==> src/rtl/hamming_serial_encoder.sv <==
`default_nettype none
// ============================================================================
//  Module      : hamming_serial_encoder
//  Description : Serial-in Hamming(7,4) encoder. Collects nibbles one bit per
//                strobe and presents each codeword with a valid/ready
//                handshake. Define HAMMING_EXT_PARITY_EN for SECDED (8,4).
//  Revision    : 1.0 - initial release
// ============================================================================
module hamming_serial_encoder #(
    parameter int MSB_FIRST = 1
) (
    input  logic       clk,
    input  logic       reset,
    input  logic       serial_in,
    input  logic       bit_valid,
    input  logic       frame_start,
    output logic       in_ready,
`ifdef HAMMING_EXT_PARITY_EN
    output logic [7:0] code_out,
`else
    output logic [6:0] code_out,
`endif
    output logic       code_valid,
    input  logic       code_ready,
    output logic [1:0] bit_count
);

`ifdef HAMMING_EXT_PARITY_EN
    localparam int c_CODE_W = 8;
`else
    localparam int c_CODE_W = 7;
`endif

    localparam logic [0:0] c_ST_COLLECT = 1'b0;
    localparam logic [0:0] c_ST_HOLD    = 1'b1;

    logic [0:0]          r_state;
    logic [0:0]          w_state_nxt;
    logic [3:0]          r_nib;
    logic [3:0]          w_nib_nxt;
    logic [1:0]          r_count;
    logic [1:0]          w_count_nxt;
    logic [c_CODE_W-1:0] r_code;
    logic [c_CODE_W-1:0] w_code_nxt;
    logic [1:0]          w_slot;
    logic [1:0]          w_idx;
    logic [6:0]          w_code7;

    // Bit i of the result is Hamming position i+1.
    function automatic logic [6:0] f_encode(input logic [3:0] nib);
        logic p1, p2, p4;
        p1 = nib[0] ^ nib[1] ^ nib[3];
        p2 = nib[0] ^ nib[2] ^ nib[3];
        p4 = nib[1] ^ nib[2] ^ nib[3];
        return {nib[3], nib[2], nib[1], p4, nib[0], p2, p1};
    endfunction

    always_ff @(posedge clk) begin
        if (reset) begin
            r_state <= c_ST_COLLECT;
            r_nib   <= 4'd0;
            r_count <= 2'd0;
            r_code  <= '0;
        end else begin
            r_state <= w_state_nxt;
            r_nib   <= w_nib_nxt;
            r_count <= w_count_nxt;
            r_code  <= w_code_nxt;
        end
    end

    always_comb begin
        w_state_nxt = r_state;
        w_nib_nxt   = r_nib;
        w_count_nxt = r_count;
        w_code_nxt  = r_code;
        w_slot      = frame_start ? 2'd0 : r_count;
        w_idx       = (MSB_FIRST != 0) ? (2'd3 - w_slot) : w_slot;
        w_code7     = 7'd0;

        case (r_state)
            c_ST_COLLECT: begin
                if (bit_valid) begin
                    // A frame start throws away whatever partial nibble was held.
                    if (frame_start) begin
                        w_nib_nxt = 4'd0;
                    end
                    w_nib_nxt[w_idx] = serial_in;
                    w_count_nxt      = w_slot + 2'd1;
                    if (w_slot == 2'd3) begin
                        w_code7 = f_encode(w_nib_nxt);
`ifdef HAMMING_EXT_PARITY_EN
                        w_code_nxt = {^w_code7, w_code7};
`else
                        w_code_nxt = w_code7;
`endif
                        w_state_nxt = c_ST_HOLD;
                    end
                end
            end
            default: begin
                if (code_ready) begin
                    w_state_nxt = c_ST_COLLECT;
                    w_count_nxt = 2'd0;
                end
            end
        endcase
    end

    assign in_ready   = (r_state == c_ST_COLLECT);
    assign code_valid = (r_state == c_ST_HOLD);
    assign code_out   = r_code;
    assign bit_count  = r_count;

endmodule
`default_nettype wire

==> config.mk <==
export PLATFORM = ihp-sg13g2
export DESIGN_NAME = hamming_serial_encoder
export DESIGN_NICKNAME = d
export VERILOG_FILES = /design/src/rtl/hamming_serial_encoder.sv
export SDC_FILE = /design/constraint.sdc
export NUM_CORES = 1
export LEC_CHECK = 0
export ABC_CLOCK_PERIOD_IN_PS = 1370
export BUFFER_PORTS_ARGS = -buffer_cell sg13g2_buf_4
export CAP_MARGIN = 10
export CELL_PAD_IN_SITES_DETAIL_PLACEMENT = 1
export CELL_PAD_IN_SITES_GLOBAL_PLACEMENT = 1
export CORE_MARGIN = 20
export CORE_UTILIZATION = 40
export DETAILED_ROUTE_END_ITERATION = 8
export GPL_ROUTABILITY_DRIVEN = 0
export PLACE_DENSITY = 0.75
export SLEW_MARGIN = 20
export SYNTH_ARGS = -nofsm -noshare
export SYNTH_HDL_FRONTEND = slang
export SYNTH_SLANG_ARGS = --single-unit
export TNS_END_PERCENT = 20
==> constraint.sdc <==
create_clock -name clk -period 1.37 [get_ports clk]
set_clock_uncertainty 0.15 [all_clocks]
set_input_delay 0.274 -clock clk [delete_from_list [all_inputs] [get_ports clk]]
set_output_delay 0.274 -clock clk [all_outputs]
set_load 0.01 [all_outputs]
Word-level counts from Yosys, hierarchy flattened
Index checks and enable logic that the tools add are counted.

operators by class
  add/sub/neg operators = 2
  magnitude comparators = 2
  equality and inequality tests = 2
  mux-type cells = 14
  bitwise logic cells = 7
  reduce and logical (&&, ||, !) cells = 5

operators by type and width
  kind                                                               count
  2-to-1 mux 4 bit                                                   3
  2-to-1 mux 2 bit                                                   4
  XOR 1 bit                                                          6
  2-to-1 mux 1 bit                                                   5
  bitwise mux 4 bit                                                  1
  AND reduction 2 bit                                                2
  < comparator 2 x 3 -> 1 bit, second input constant                 1
  AND reduction 3 bit                                                1
  adder 2 x 1 -> 2 bit, second input constant                        1
  demux 1 bit (select 2 bit)                                         1
  == test 2 bit, second input constant                               1
  greater-or-equal comparator 2 x 1 -> 1 bit, second input constant  1
  != test 2 bit, second input constant                               1
  nonzero test 2 bit                                                 1
  subtractor 2 bit, first input constant                             1
  logical AND 1 bit                                                  1
  NOT 1 bit                                                          1

word-level totals
  flip-flop bits (word level) = 14
  input bits = 6
  logic and storage cells = 36

Longest topological paths before layout
Gate-level depths: netlist of run 1.

  depth after elaboration = 9
  depth in mapped cells = 7
  gate-level depth less buffers = 5

Worst setup path after synthesis of run 1
OpenSTA, ideal clock, no wires.

  path kind = register to register
  from = register r_count[0] (netlist: bit_count[0])
  to = register r_code[0] (netlist: code_out[0])
  setup time = 118 ps
  arrival time = 1001 ps
  path slack = 102 ps
  stages on the path, launching flop included = 8
  buffers on the path = 2
  period minus slack after synthesis = 1268 ps
  path through = dfrbpq_1 > buf_16 > nor2b_2 > and3_1 > buf_8 > nand3_1 > or3_1 > and4_1

on the way
  word-level cells in the longest chain between the ends = 9
  elaborated cells between the ends (all ways) = 12
  those cells by class = add/sub: 1; order compare: 2; eq/ne: 1; mux: 4; bitwise: 2; reduce/logical: 2

RTL lines
  element                                                                                                                 RTL line  source
  start, declared                                                                                                         41        logic [1:0] r_count;
  start signal, assigned                                                                                                  67        r_count <= w_count_nxt;
  2-to-1 mux 2 bit *                                                                                                      77        w_slot = frame_start ? 2'd0 : r_count;
  subtractor 2 bit                                                                                                        78        w_idx = (MSB_FIRST != 0) ? (2'd3 - w_slot) : w_slot;
  < comparator 2 x 3 -> 1 bit (not written as such) / greater-or-equal comparator 2 x 1 -> 1 bit (equally long branches)  88        w_nib_nxt[w_idx] = serial_in;
  logical AND 1 bit (not written as such)                                                                                 88
  2-to-1 mux 1 bit (not written as such)                                                                                  88
  demux 1 bit (select 2 bit)                                                                                              88
  bitwise mux 4 bit                                                                                                       88
  XOR 1 bit (2 in series)                                                                                                 52        p1 = nib[0] ^ nib[1] ^ nib[3];
  end signal, assigned                                                                                                    68        r_code <= w_code_nxt;
  end, declared                                                                                                           43        logic [c_CODE_W-1:0] r_code;

Mark *: on every way between the ends. The rest lies on a longest branch, timed or not.
A chain may end at the register's enable or synchronous reset.

Worst setup path in the final report of run 1
Same ends and word-level chain as after synthesis.

==> report_table.html, run 1 <==
<table>
<tr><th>Metric</th><th>Value</th></tr>
<tr><th colspan="2">Timing</th></tr>
<tr><td>Actual transition at the worst max-transition pin</td><td>0.213 ns</td></tr>
<tr><td>Unrepaired setup endpoints after global routing</td><td>no</td></tr>
<tr><td>Post-layout minimum cycle time</td><td>1.29 ns</td></tr>
<tr><td>Crit share post-route</td><td>94.1%</td></tr>
<tr><td>Highest Clock Rate</td><td>0.776 GHz</td></tr>
<tr><td>Final Max Slew Viols</td><td>0</td></tr>
<tr><td>Worst hold slack</td><td>0.0848 ns</td></tr>
<tr><td>Max-slew headroom</td><td>91.5%</td></tr>
<tr><td>Final Hold Viols</td><td>0</td></tr>
<tr><td>Setup Viol. Count Final</td><td>0</td></tr>
<tr><td>Number of max-fanout violations in the final report</td><td>0</td></tr>
<tr><td>Final TNS setup</td><td>0 ns</td></tr>
<tr><th colspan="2">Clock tree</th></tr>
<tr><td>Clock tree from TritonCTS</td><td>built</td></tr>
<tr><td>Clock insertion delay at the later pin of the skew report</td><td>0.18 ns</td></tr>
<tr><td>Number of buffers inserted by post-CTS setup repair</td><td>0</td></tr>
<tr><td>Maximum clock insertion buffer count</td><td>2</td></tr>
<tr><td>Register clock-pin slew on the reported worst setup and hold paths</td><td>0.09 ns</td></tr>
<tr><td>Sink count of the clock tree</td><td>14</td></tr>
<tr><td>Number of buffers created by CTS</td><td>3</td></tr>
<tr><td>Cts hold-fix bufs</td><td>0</td></tr>
<tr><td>Clock root buffer</td><td>sg13g2_buf_2</td></tr>
<tr><td>Clock H-tree levels</td><td>1</td></tr>
<tr><th colspan="2">Global route</th></tr>
<tr><td>Metal3 Track Usage GR</td><td>5.93%</td></tr>
<tr><td>Global-route wire length before repair</td><td>5110 um</td></tr>
<tr><td>Metal4 track utilization from global routing</td><td>0.362%</td></tr>
<tr><td>Antenna violations before repair</td><td>0</td></tr>
<tr><td>Largest net degree at the start of global routing</td><td>9</td></tr>
<tr><td>Aggregate global-route resource usage</td><td>4.25%</td></tr>
<tr><td>Leftover overflow at the end of global routing</td><td>0</td></tr>
<tr><td>Number of global-route vias before repair</td><td>841</td></tr>
<tr><td>Global-route layer with the greatest usage</td><td>Metal2</td></tr>
<tr><td>Metal2 track demand over resource</td><td>11.5%</td></tr>
<tr><th colspan="2">Placed design</th></tr>
<tr><td>Placed cell areas</td><td>1900 um^2</td></tr>
<tr><td>Post-detailed-placement half-perimeter wirelength</td><td>2540 um</td></tr>
<tr><td>Post-Place Cells</td><td>137</td></tr>
<tr><td>Port buffer count</td><td>16</td></tr>
<tr><th colspan="2">Critical path</th></tr>
<tr><td>Family with the most delay on the worst path</td><td>simple AND/OR/NAND/NOR gates</td></tr>
<tr><td>Reg2Reg Setup Slack</td><td>0.08 ns</td></tr>
<tr><td>Number of buffer and inverter stages on the critical path</td><td>0</td></tr>
<tr><td>Worst path required time</td><td>1.28 ns</td></tr>
<tr><td>Max stage delay cell, worst path</td><td>sg13g2_dfrbpq_2</td></tr>
<tr><td>Critical Path Sink</td><td>code_out[0]</td></tr>
<tr><td>Worst path cell trace</td><td>nand2_2 -&gt; mux2_1 -&gt; a221oi_1 -&gt; or3_1 -&gt; and4_1</td></tr>
<tr><td>Critical path start-end classification</td><td>flop to flop</td></tr>
<tr><td>Arrival time reported for the critical path endpoint</td><td>1.20 ns</td></tr>
<tr><td>Element type at the critical path start</td><td>flop</td></tr>
<tr><td>Depth of the most critical reg-to-reg path</td><td>5</td></tr>
<tr><td>Critical path depth in cells</td><td>5</td></tr>
<tr><td>Largest driver fanout on the critical path</td><td>8</td></tr>
<tr><td>End of the worst register-to-register path</td><td>code_out[0]</td></tr>
<tr><td>Crit path largest cell delay</td><td>0.26 ns</td></tr>
<tr><td>Source of the critical timing path</td><td>bit_count[0]</td></tr>
<tr><td>Launching point of the worst reg2reg path</td><td>bit_count[0]</td></tr>
<tr><td>Critical Path Sink Type</td><td>flop</td></tr>
<tr><th colspan="2">Die</th></tr>
<tr><td>Overall die area</td><td>10,900 um^2</td></tr>
<tr><td>Starting density of the core</td><td>42.9%</td></tr>
<tr><td>Die extent in x</td><td>104 um</td></tr>
<tr><td>I/O pins</td><td>17</td></tr>
<tr><td>TAP cells</td><td>0</td></tr>
<tr><td>Die Ht</td><td>104 um</td></tr>
<tr><td>Area of the core</td><td>3860 um^2</td></tr>
<tr><td>Row count</td><td>16</td></tr>
<tr><th colspan="2">Route</th></tr>
<tr><td>Detailed Route Iter0 Violations</td><td>54</td></tr>
<tr><td>Count of unresolved DRC violations after routing</td><td>0</td></tr>
<tr><td>Via-per-instance ratio</td><td>5.52</td></tr>
<tr><td>Vias after detailed routing</td><td>773</td></tr>
<tr><td>Average wire per cell in the routed design</td><td>21.9 um</td></tr>
<tr><td>1st-pass router iterations</td><td>4</td></tr>
<tr><td>Final routed wirelength across all metal layers</td><td>3060 um</td></tr>
<tr><td>Remaining antenna violation count</td><td>0</td></tr>
<tr><th colspan="2">Cells and area</th></tr>
<tr><td>Number of fill cells in the layout</td><td>280</td></tr>
<tr><td>Fraction of layout instances using a drive strength above 1</td><td>20.0%</td></tr>
<tr><td>Combined area of the multi-input logic cells</td><td>777 um^2</td></tr>
<tr><td>Antenna diode count</td><td>0</td></tr>
<tr><td>Fraction of the core area covered by cells at the end of the flow</td><td>50.0%</td></tr>
<tr><td>Fin cells</td><td>140</td></tr>
<tr><td>Area of all sequential standard cells</td><td>689 um^2</td></tr>
<tr><td>Number of nets in the finished design</td><td>148</td></tr>
<tr><td>Relative area change from synthesis to final layout</td><td>16.4%</td></tr>
<tr><td>Cell area after layout</td><td>1930 um^2</td></tr>
<tr><th colspan="2">Power and ir drop</th></tr>
<tr><td>Lkg Pwr</td><td>117 nW</td></tr>
<tr><td>Worst IR drop on VDD</td><td>3.70 mV</td></tr>
<tr><td>Power Density</td><td>399 nW/um^2</td></tr>
<tr><th colspan="2">Synthesis</th></tr>
<tr><td>Top cell type by total area after synthesis</td><td>sg13g2_dfrbpq_1</td></tr>
<tr><td>Area share of the largest cell type after synthesis</td><td>41.4%</td></tr>
<tr><td>Number of storage elements in the synthesis netlist</td><td>14</td></tr>
<tr><td>Largest cells by area after synthesis</td><td>sg13g2_dfrbpq_1 41%, sg13g2_nand2_1 6.1%, sg13g2_a21oi_1 5.5%</td></tr>
<tr><td>Seq/Total Area, Yosys</td><td>41.4%</td></tr>
<tr><td>Gate count after technology mapping</td><td>105</td></tr>
<tr><td>Mapped cell area</td><td>1660 um^2</td></tr>
<tr><td>Avg Cell Area, Syn</td><td>15.8 um^2</td></tr>
<tr><td>Synthesis Warnings</td><td>1</td></tr>
<tr><td>Netlist cell types</td><td>28</td></tr>
<tr><th colspan="2">Hold path</th></tr>
<tr><td>Class of the worst hold path</td><td>input port to flop</td></tr>
<tr><th colspan="2">Outcome</th></tr>
<tr><td>Result of the run</td><td>finished clean</td></tr>
<tr><th colspan="2">Run</th></tr>
<tr><td>Number of violations of the max-capacitance limit</td><td>0</td></tr>
</table>
## cell families (layout without fill, tap and decap cells)
group                     count (synthesis)  count (layout)  share of synthesized area (%)
and+or+nand+nor                          49              49                           26.5
AOI/OAI and AO/OA                        22              22                           13.1
DFF                                      14              14                           41.4
buffers and inverters                    12              34                           11.3
muxes                                     4               4                           4.60
xor gates and xnor gates                  3               3                           2.63
other                                     1              14                          0.438
## flip-flops by register name (all words and copies together), names as in the netlist
| signal | cells |
|---|---|
| bit_count | 2 |
| code_valid | 1 |
| code_out | 7 |
| r_nib | 4 |
## power breakdown
| part | internal [mW] | switching, mW | total [mW] |
|---|---|---|---|
| combinational | 0.0361 | 0.0428 | 0.0790 |
| sequential | 0.554 | 0.00700 | 0.561 |
| clock | 0.0443 | 0.0844 | 0.129 |
## cell usage after synthesis
library cell      n
sg13g2_dfrbpq_1  14
sg13g2_nand2_1   14
sg13g2_a21oi_1   10
sg13g2_nand3_1    9
sg13g2_o21ai_1    8
sg13g2_nor2_1     7
sg13g2_inv_1      5
sg13g2_a221oi_1   3
sg13g2_buf_4      3
sg13g2_buf_8      3
sg13g2_nor2b_1    3
sg13g2_xnor2_1    3
sg13g2_and2_1     2
sg13g2_mux2_1     2
sg13g2_mux2_2     2
sg13g2_nand2b_1   2
sg13g2_nor2b_2    2
sg13g2_nor3_1     2
sg13g2_or3_1      2
sg13g2_a22oi_1    1
sg13g2_and3_1     1
sg13g2_and4_1     1
sg13g2_buf_16     1
sg13g2_nand2_2    1
sg13g2_nand3b_1   1
sg13g2_nand4_1    1
sg13g2_or2_2      1
sg13g2_tiehi      1
## cell type report
type | instances | area share (%)
Sequential cell | 14 | 35.7
Multi-Input combinational cell | 78 | 40.3
Timing Repair Buffer | 26 | 15.9
Inverter | 5 | 1.41
Clock buffer | 3 | 1.41
Tie cell | 14 | 5.27
## cells in the final DEF (no fill, tap or decap)
cell and count:
sg13g2_a21oi_1 10, sg13g2_a221oi_1 3, sg13g2_a22oi_1 1, sg13g2_and2_1 2, sg13g2_and3_1 1, sg13g2_and4_1 1, sg13g2_buf_1 9, sg13g2_buf_2 4
sg13g2_buf_4 16, sg13g2_dfrbpq_1 12, sg13g2_dfrbpq_2 2, sg13g2_inv_1 5, sg13g2_mux2_1 2, sg13g2_mux2_2 2, sg13g2_nand2_1 14, sg13g2_nand2_2 1
sg13g2_nand2b_1 2, sg13g2_nand3_1 9, sg13g2_nand3b_1 1, sg13g2_nand4_1 1, sg13g2_nor2_1 7, sg13g2_nor2b_1 3, sg13g2_nor2b_2 2, sg13g2_nor3_1 2
sg13g2_o21ai_1 8, sg13g2_or2_2 1, sg13g2_or3_1 2, sg13g2_tiehi 14, sg13g2_xnor2_1 3
## through the flow
step / worst slack, ns / total power [mW]
floorplan: 0.102 / 0.637
global placement: 0.0764 / 0.649
detailed placement: 0.0275 / 0.652
CTS: 0.0185 / 0.771
global route: 0.00821 / 0.797
finish: 0.0814 / 0.769
## worst min path at each step
stage | depth (start not counted) | to | slack (ns) | from
after CTS | 2 | code_out[4] | 0.08 | reset
final | 2 | code_out[4] | 0.08 | reset
after floorplan | 2 | r_nib[1] | 0.12 | r_nib[1]
after global placement | 2 | code_out[2] | 0.14 | code_out[2]
after detailed placement | 2 | code_out[2] | 0.15 | code_out[2]
after global routing | 2 | code_out[4] | 0.08 | reset
## routing by layer
layer	wire (um)	vias up	share of wire (%)
Metal3	1250	8	41
Metal4	73	0	2.4
Metal1	-	427	-
Metal5	0	-	0
Metal2	1740	338	57
## repair_timing
action	CTS	global route
endpoints found under the hold margin	0	0
setup endpoints to repair	0	1
gates resized for setup	0	2
(Power assumes the default switching activity.)
==> run 2, diff against run 1 <==
--- a/config.mk
+++ b/config.mk
@@ -15,6 +15,7 @@
 export DETAILED_ROUTE_END_ITERATION = 8
 export GPL_ROUTABILITY_DRIVEN = 0
 export PLACE_DENSITY = 0.75
+export RECOVER_POWER = 50
 export SLEW_MARGIN = 20
 export SYNTH_ARGS = -nofsm -noshare
 export SYNTH_HDL_FRONTEND = slang
==> report_table.html, run 2 (same netlist as run 1, synthesis figures left out) <==
<table>
<tr><th>Metric</th><th>Value</th></tr>
<tr><th colspan="2">Outcome</th></tr>
<tr><td>Result of the run</td><td>finished clean</td></tr>
<tr><th colspan="2">Clock tree</th></tr>
<tr><td>Sink count of the clock tree</td><td>14 (unchanged)</td></tr>
<tr><td>Number of buffers inserted by post-CTS setup repair</td><td>0 (unchanged)</td></tr>
<tr><td>Register clock-pin slew on the reported worst setup and hold paths</td><td>0.09 ns (about the same)</td></tr>
<tr><td>Maximum clock insertion buffer count</td><td>2 (unchanged)</td></tr>
<tr><td>Clock insertion delay at the later pin of the skew report</td><td>0.18 ns (about the same)</td></tr>
<tr><td>Clock tree from TritonCTS</td><td>built</td></tr>
<tr><td>Clock H-tree levels</td><td>1 (unchanged)</td></tr>
<tr><td>Number of buffers created by CTS</td><td>3 (unchanged)</td></tr>
<tr><td>Clock root buffer</td><td>sg13g2_buf_2</td></tr>
<tr><th colspan="2">Hold path</th></tr>
<tr><td>Startpoint of the tightest hold check path</td><td>reset</td></tr>
<tr><td>Class of the worst hold path</td><td>input port to flop</td></tr>
<tr><td>Worst Hold Path Cells</td><td>2 (unchanged)</td></tr>
<tr><th colspan="2">Die</th></tr>
<tr><td>Die Ht</td><td>104 um (unchanged)</td></tr>
<tr><td>Die extent in x</td><td>104 um (unchanged)</td></tr>
<tr><td>I/O pins</td><td>17 (unchanged)</td></tr>
<tr><td>Overall die area</td><td>10,900 um^2 (unchanged)</td></tr>
<tr><td>Row count</td><td>16 (unchanged)</td></tr>
<tr><td>Starting density of the core</td><td>42.9% (unchanged)</td></tr>
<tr><td>TAP cells</td><td>0 (unchanged)</td></tr>
<tr><td>Area of the core</td><td>3860 um^2 (unchanged)</td></tr>
<tr><th colspan="2">Global route</th></tr>
<tr><td>Number of global-route vias before repair</td><td>841 (unchanged)</td></tr>
<tr><td>Global-route wire length before repair</td><td>5110 um (unchanged)</td></tr>
<tr><td>Antenna violations before repair</td><td>0 (unchanged)</td></tr>
<tr><td>Leftover overflow at the end of global routing</td><td>0 (unchanged)</td></tr>
<tr><td>Aggregate global-route resource usage</td><td>4.25% (unchanged)</td></tr>
<tr><td>Largest net degree at the start of global routing</td><td>9 (unchanged)</td></tr>
<tr><th colspan="2">Critical path</th></tr>
<tr><td>Crit path largest cell delay</td><td>0.26 ns (about the same)</td></tr>
<tr><td>Worst path cell trace</td><td>nor2b_1 -&gt; nand3_1 -&gt; buf_2 -&gt; a21oi_1 -&gt; o21ai_1 -&gt; and4_1</td></tr>
<tr><td>Arrival time reported for the critical path endpoint</td><td>1.22 ns (+0.02 ns)</td></tr>
<tr><td>Critical Path Sink Type</td><td>flop</td></tr>
<tr><td>Critical path start-end classification</td><td>flop to flop</td></tr>
<tr><td>Launching point of the worst reg2reg path</td><td>bit_count[0]</td></tr>
<tr><td>Source of the critical timing path</td><td>bit_count[0]</td></tr>
<tr><td>Family with the most delay on the worst path</td><td>simple AND/OR/NAND/NOR gates</td></tr>
<tr><td>Max stage delay cell, worst path</td><td>sg13g2_dfrbpq_2</td></tr>
<tr><td>Number of buffer and inverter stages on the critical path</td><td>1 (+1)</td></tr>
<tr><td>Element type at the critical path start</td><td>flop</td></tr>
<tr><td>Largest driver fanout on the critical path</td><td>8 (unchanged)</td></tr>
<tr><td>Critical path depth in cells</td><td>6 (+1)</td></tr>
<tr><td>Worst path required time</td><td>1.29 ns (about the same)</td></tr>
<tr><td>Depth of the most critical reg-to-reg path</td><td>6 (+1)</td></tr>
<tr><th colspan="2">Timing</th></tr>
<tr><td>Actual transition at the worst max-transition pin</td><td>0.214 ns (+0.00134 ns)</td></tr>
<tr><td>Highest Clock Rate</td><td>0.772 GHz (-0.48%)</td></tr>
<tr><td>Number of max-fanout violations in the final report</td><td>0 (unchanged)</td></tr>
<tr><td>Final Hold Viols</td><td>0 (unchanged)</td></tr>
<tr><td>Crit share post-route</td><td>94.5% (+0.45 points)</td></tr>
<tr><td>Unrepaired setup endpoints after global routing</td><td>no</td></tr>
<tr><td>Worst hold slack</td><td>0.0848 ns (-0.0000171 ns)</td></tr>
<tr><td>Final TNS setup</td><td>0 ns (unchanged)</td></tr>
<tr><td>Post-layout minimum cycle time</td><td>1.29 ns (+0.00621 ns)</td></tr>
<tr><td>Final Max Slew Viols</td><td>0 (unchanged)</td></tr>
<tr><td>Max-slew headroom</td><td>91.5% (about the same)</td></tr>
<tr><td>Setup Viol. Count Final</td><td>0 (unchanged)</td></tr>
<tr><th colspan="2">Cells and area</th></tr>
<tr><td>Flip-flop count of the largest register, all copies and words added</td><td>7 (unchanged)</td></tr>
<tr><td>Top library cells by usage in the layout, fill and taps aside</td><td>14 x sg13g2_nand2_1, 14 x sg13g2_tiehi, 12 x sg13g2_dfrbpq_1, 12 x sg13g2_buf_1, 10 x sg13g2_a21oi_1</td></tr>
<tr><td>Number of nets in the finished design</td><td>148 (unchanged)</td></tr>
<tr><td>Number of fill cells in the layout</td><td>282 (+0.71%)</td></tr>
<tr><td>Area of all sequential standard cells</td><td>689 um^2 (unchanged)</td></tr>
<tr><td>Combined area of the multi-input logic cells</td><td>769 um^2 (-0.93%)</td></tr>
<tr><td>Fraction of layout instances using a drive strength above 1</td><td>12.9% (-7.1 points)</td></tr>
<tr><td>Antenna diode count</td><td>0 (unchanged)</td></tr>
<tr><td>Relative area change from synthesis to final layout</td><td>14.7%</td></tr>
<tr><th colspan="2">Route</th></tr>
<tr><td>Average wire per cell in the routed design</td><td>22.0 um (+0.69%)</td></tr>
<tr><td>Final routed wirelength across all metal layers</td><td>3090 um (+0.69%)</td></tr>
<tr><td>Count of unresolved DRC violations after routing</td><td>0 (unchanged)</td></tr>
<tr><td>1st-pass router iterations</td><td>4 (unchanged)</td></tr>
<tr><td>Detailed Route Iter0 Violations</td><td>55 (+1.9%)</td></tr>
<tr><td>Vias after detailed routing</td><td>783 (+1.3%)</td></tr>
<tr><td>Via-per-instance ratio</td><td>5.59 (+1.3%)</td></tr>
<tr><td>Remaining antenna violation count</td><td>0 (unchanged)</td></tr>
<tr><th colspan="2">Run</th></tr>
<tr><td>Number of violations of the max-capacitance limit</td><td>0 (unchanged)</td></tr>
<tr><th colspan="2">Placed design</th></tr>
<tr><td>Post-detailed-placement half-perimeter wirelength</td><td>2540 um (unchanged)</td></tr>
<tr><td>Port buffer count</td><td>16 (unchanged)</td></tr>
<tr><th colspan="2">Power and ir drop</th></tr>
<tr><td>Worst IR drop on VDD</td><td>3.70 mV (about the same)</td></tr>
<tr><td>Power Density</td><td>404 nW/um^2 (+1.2%)</td></tr>
<tr><td>Lkg Pwr</td><td>117 nW (about the same)</td></tr>
</table>
[run 2: final cells by class]
class	instances	share of cell area (%)
repair buffers	26	15.0
flip-flops and latches	14	36.3
clock buffers	3	1.43
multi-input cells	78	40.5
inverters	5	1.43
tie cells	14	5.35
[run 2: power by group]
part           switching (mW)  internal [mW]
logic                  0.0426         0.0334
registers             0.00690          0.554
clock network          0.0849         0.0443
total                   0.134          0.632
[run 2: what timing repair did]
| action | 4_1_cts | 5_1_grt |
|---|---|---|
| endpoints found under the hold margin | 0 | 0 |
| gates resized for setup | 0 | 2 |
| hold buffers | 0 | 0 |
| setup endpoints to repair | 0 | 1 |
[run 2: worst reg2reg max path, stage by stage, from the launching register on]
cell,delay (ns)
sg13g2_dfrbpq_2,0.26
sg13g2_nor2b_1,0.19
sg13g2_nand3_1,0.16
sg13g2_buf_2,0.15
sg13g2_a21oi_1,0.10
sg13g2_o21ai_1,0.08
sg13g2_and4_1,0.10
[run 2: worst paths after layout]
check	to	slack [ns]
worst max-delay path	code_out[0]	0.08
worst min-delay path	code_out[4]	0.08
worst max register to register	code_out[0]	0.08
worst min register to register	code_out[2]	0.16
[run 2: per-layer routing]
metal | GRT usage [%] | share of wire, % | wire, um | vias up
Metal5 | 0 | 0 | 0 | -
Metal3 | 5.93 | 41 | 1250 | 15
Metal4 | 0.362 | 3.0 | 92 | 0
Metal2 | 11.5 | 56 | 1740 | 342
Metal1 | - | - | - | 426
[run 2: through the flow]
step	utilization [%]	setup WS [ns]	area (um^2)	std cells	power, mW
4_1_cts	49.9	0.0185	1930	140	0.771
6_report	49.2	0.0752	1900	140	0.767
5_1_grt	49.2	0.00487	1900	140	0.794
2_1_floorplan	-	0.102	1750	118	0.637
3_3_place_gp	49.2	0.0764	1900	137	0.649
3_5_place_dp	49.2	0.0275	1900	137	0.652
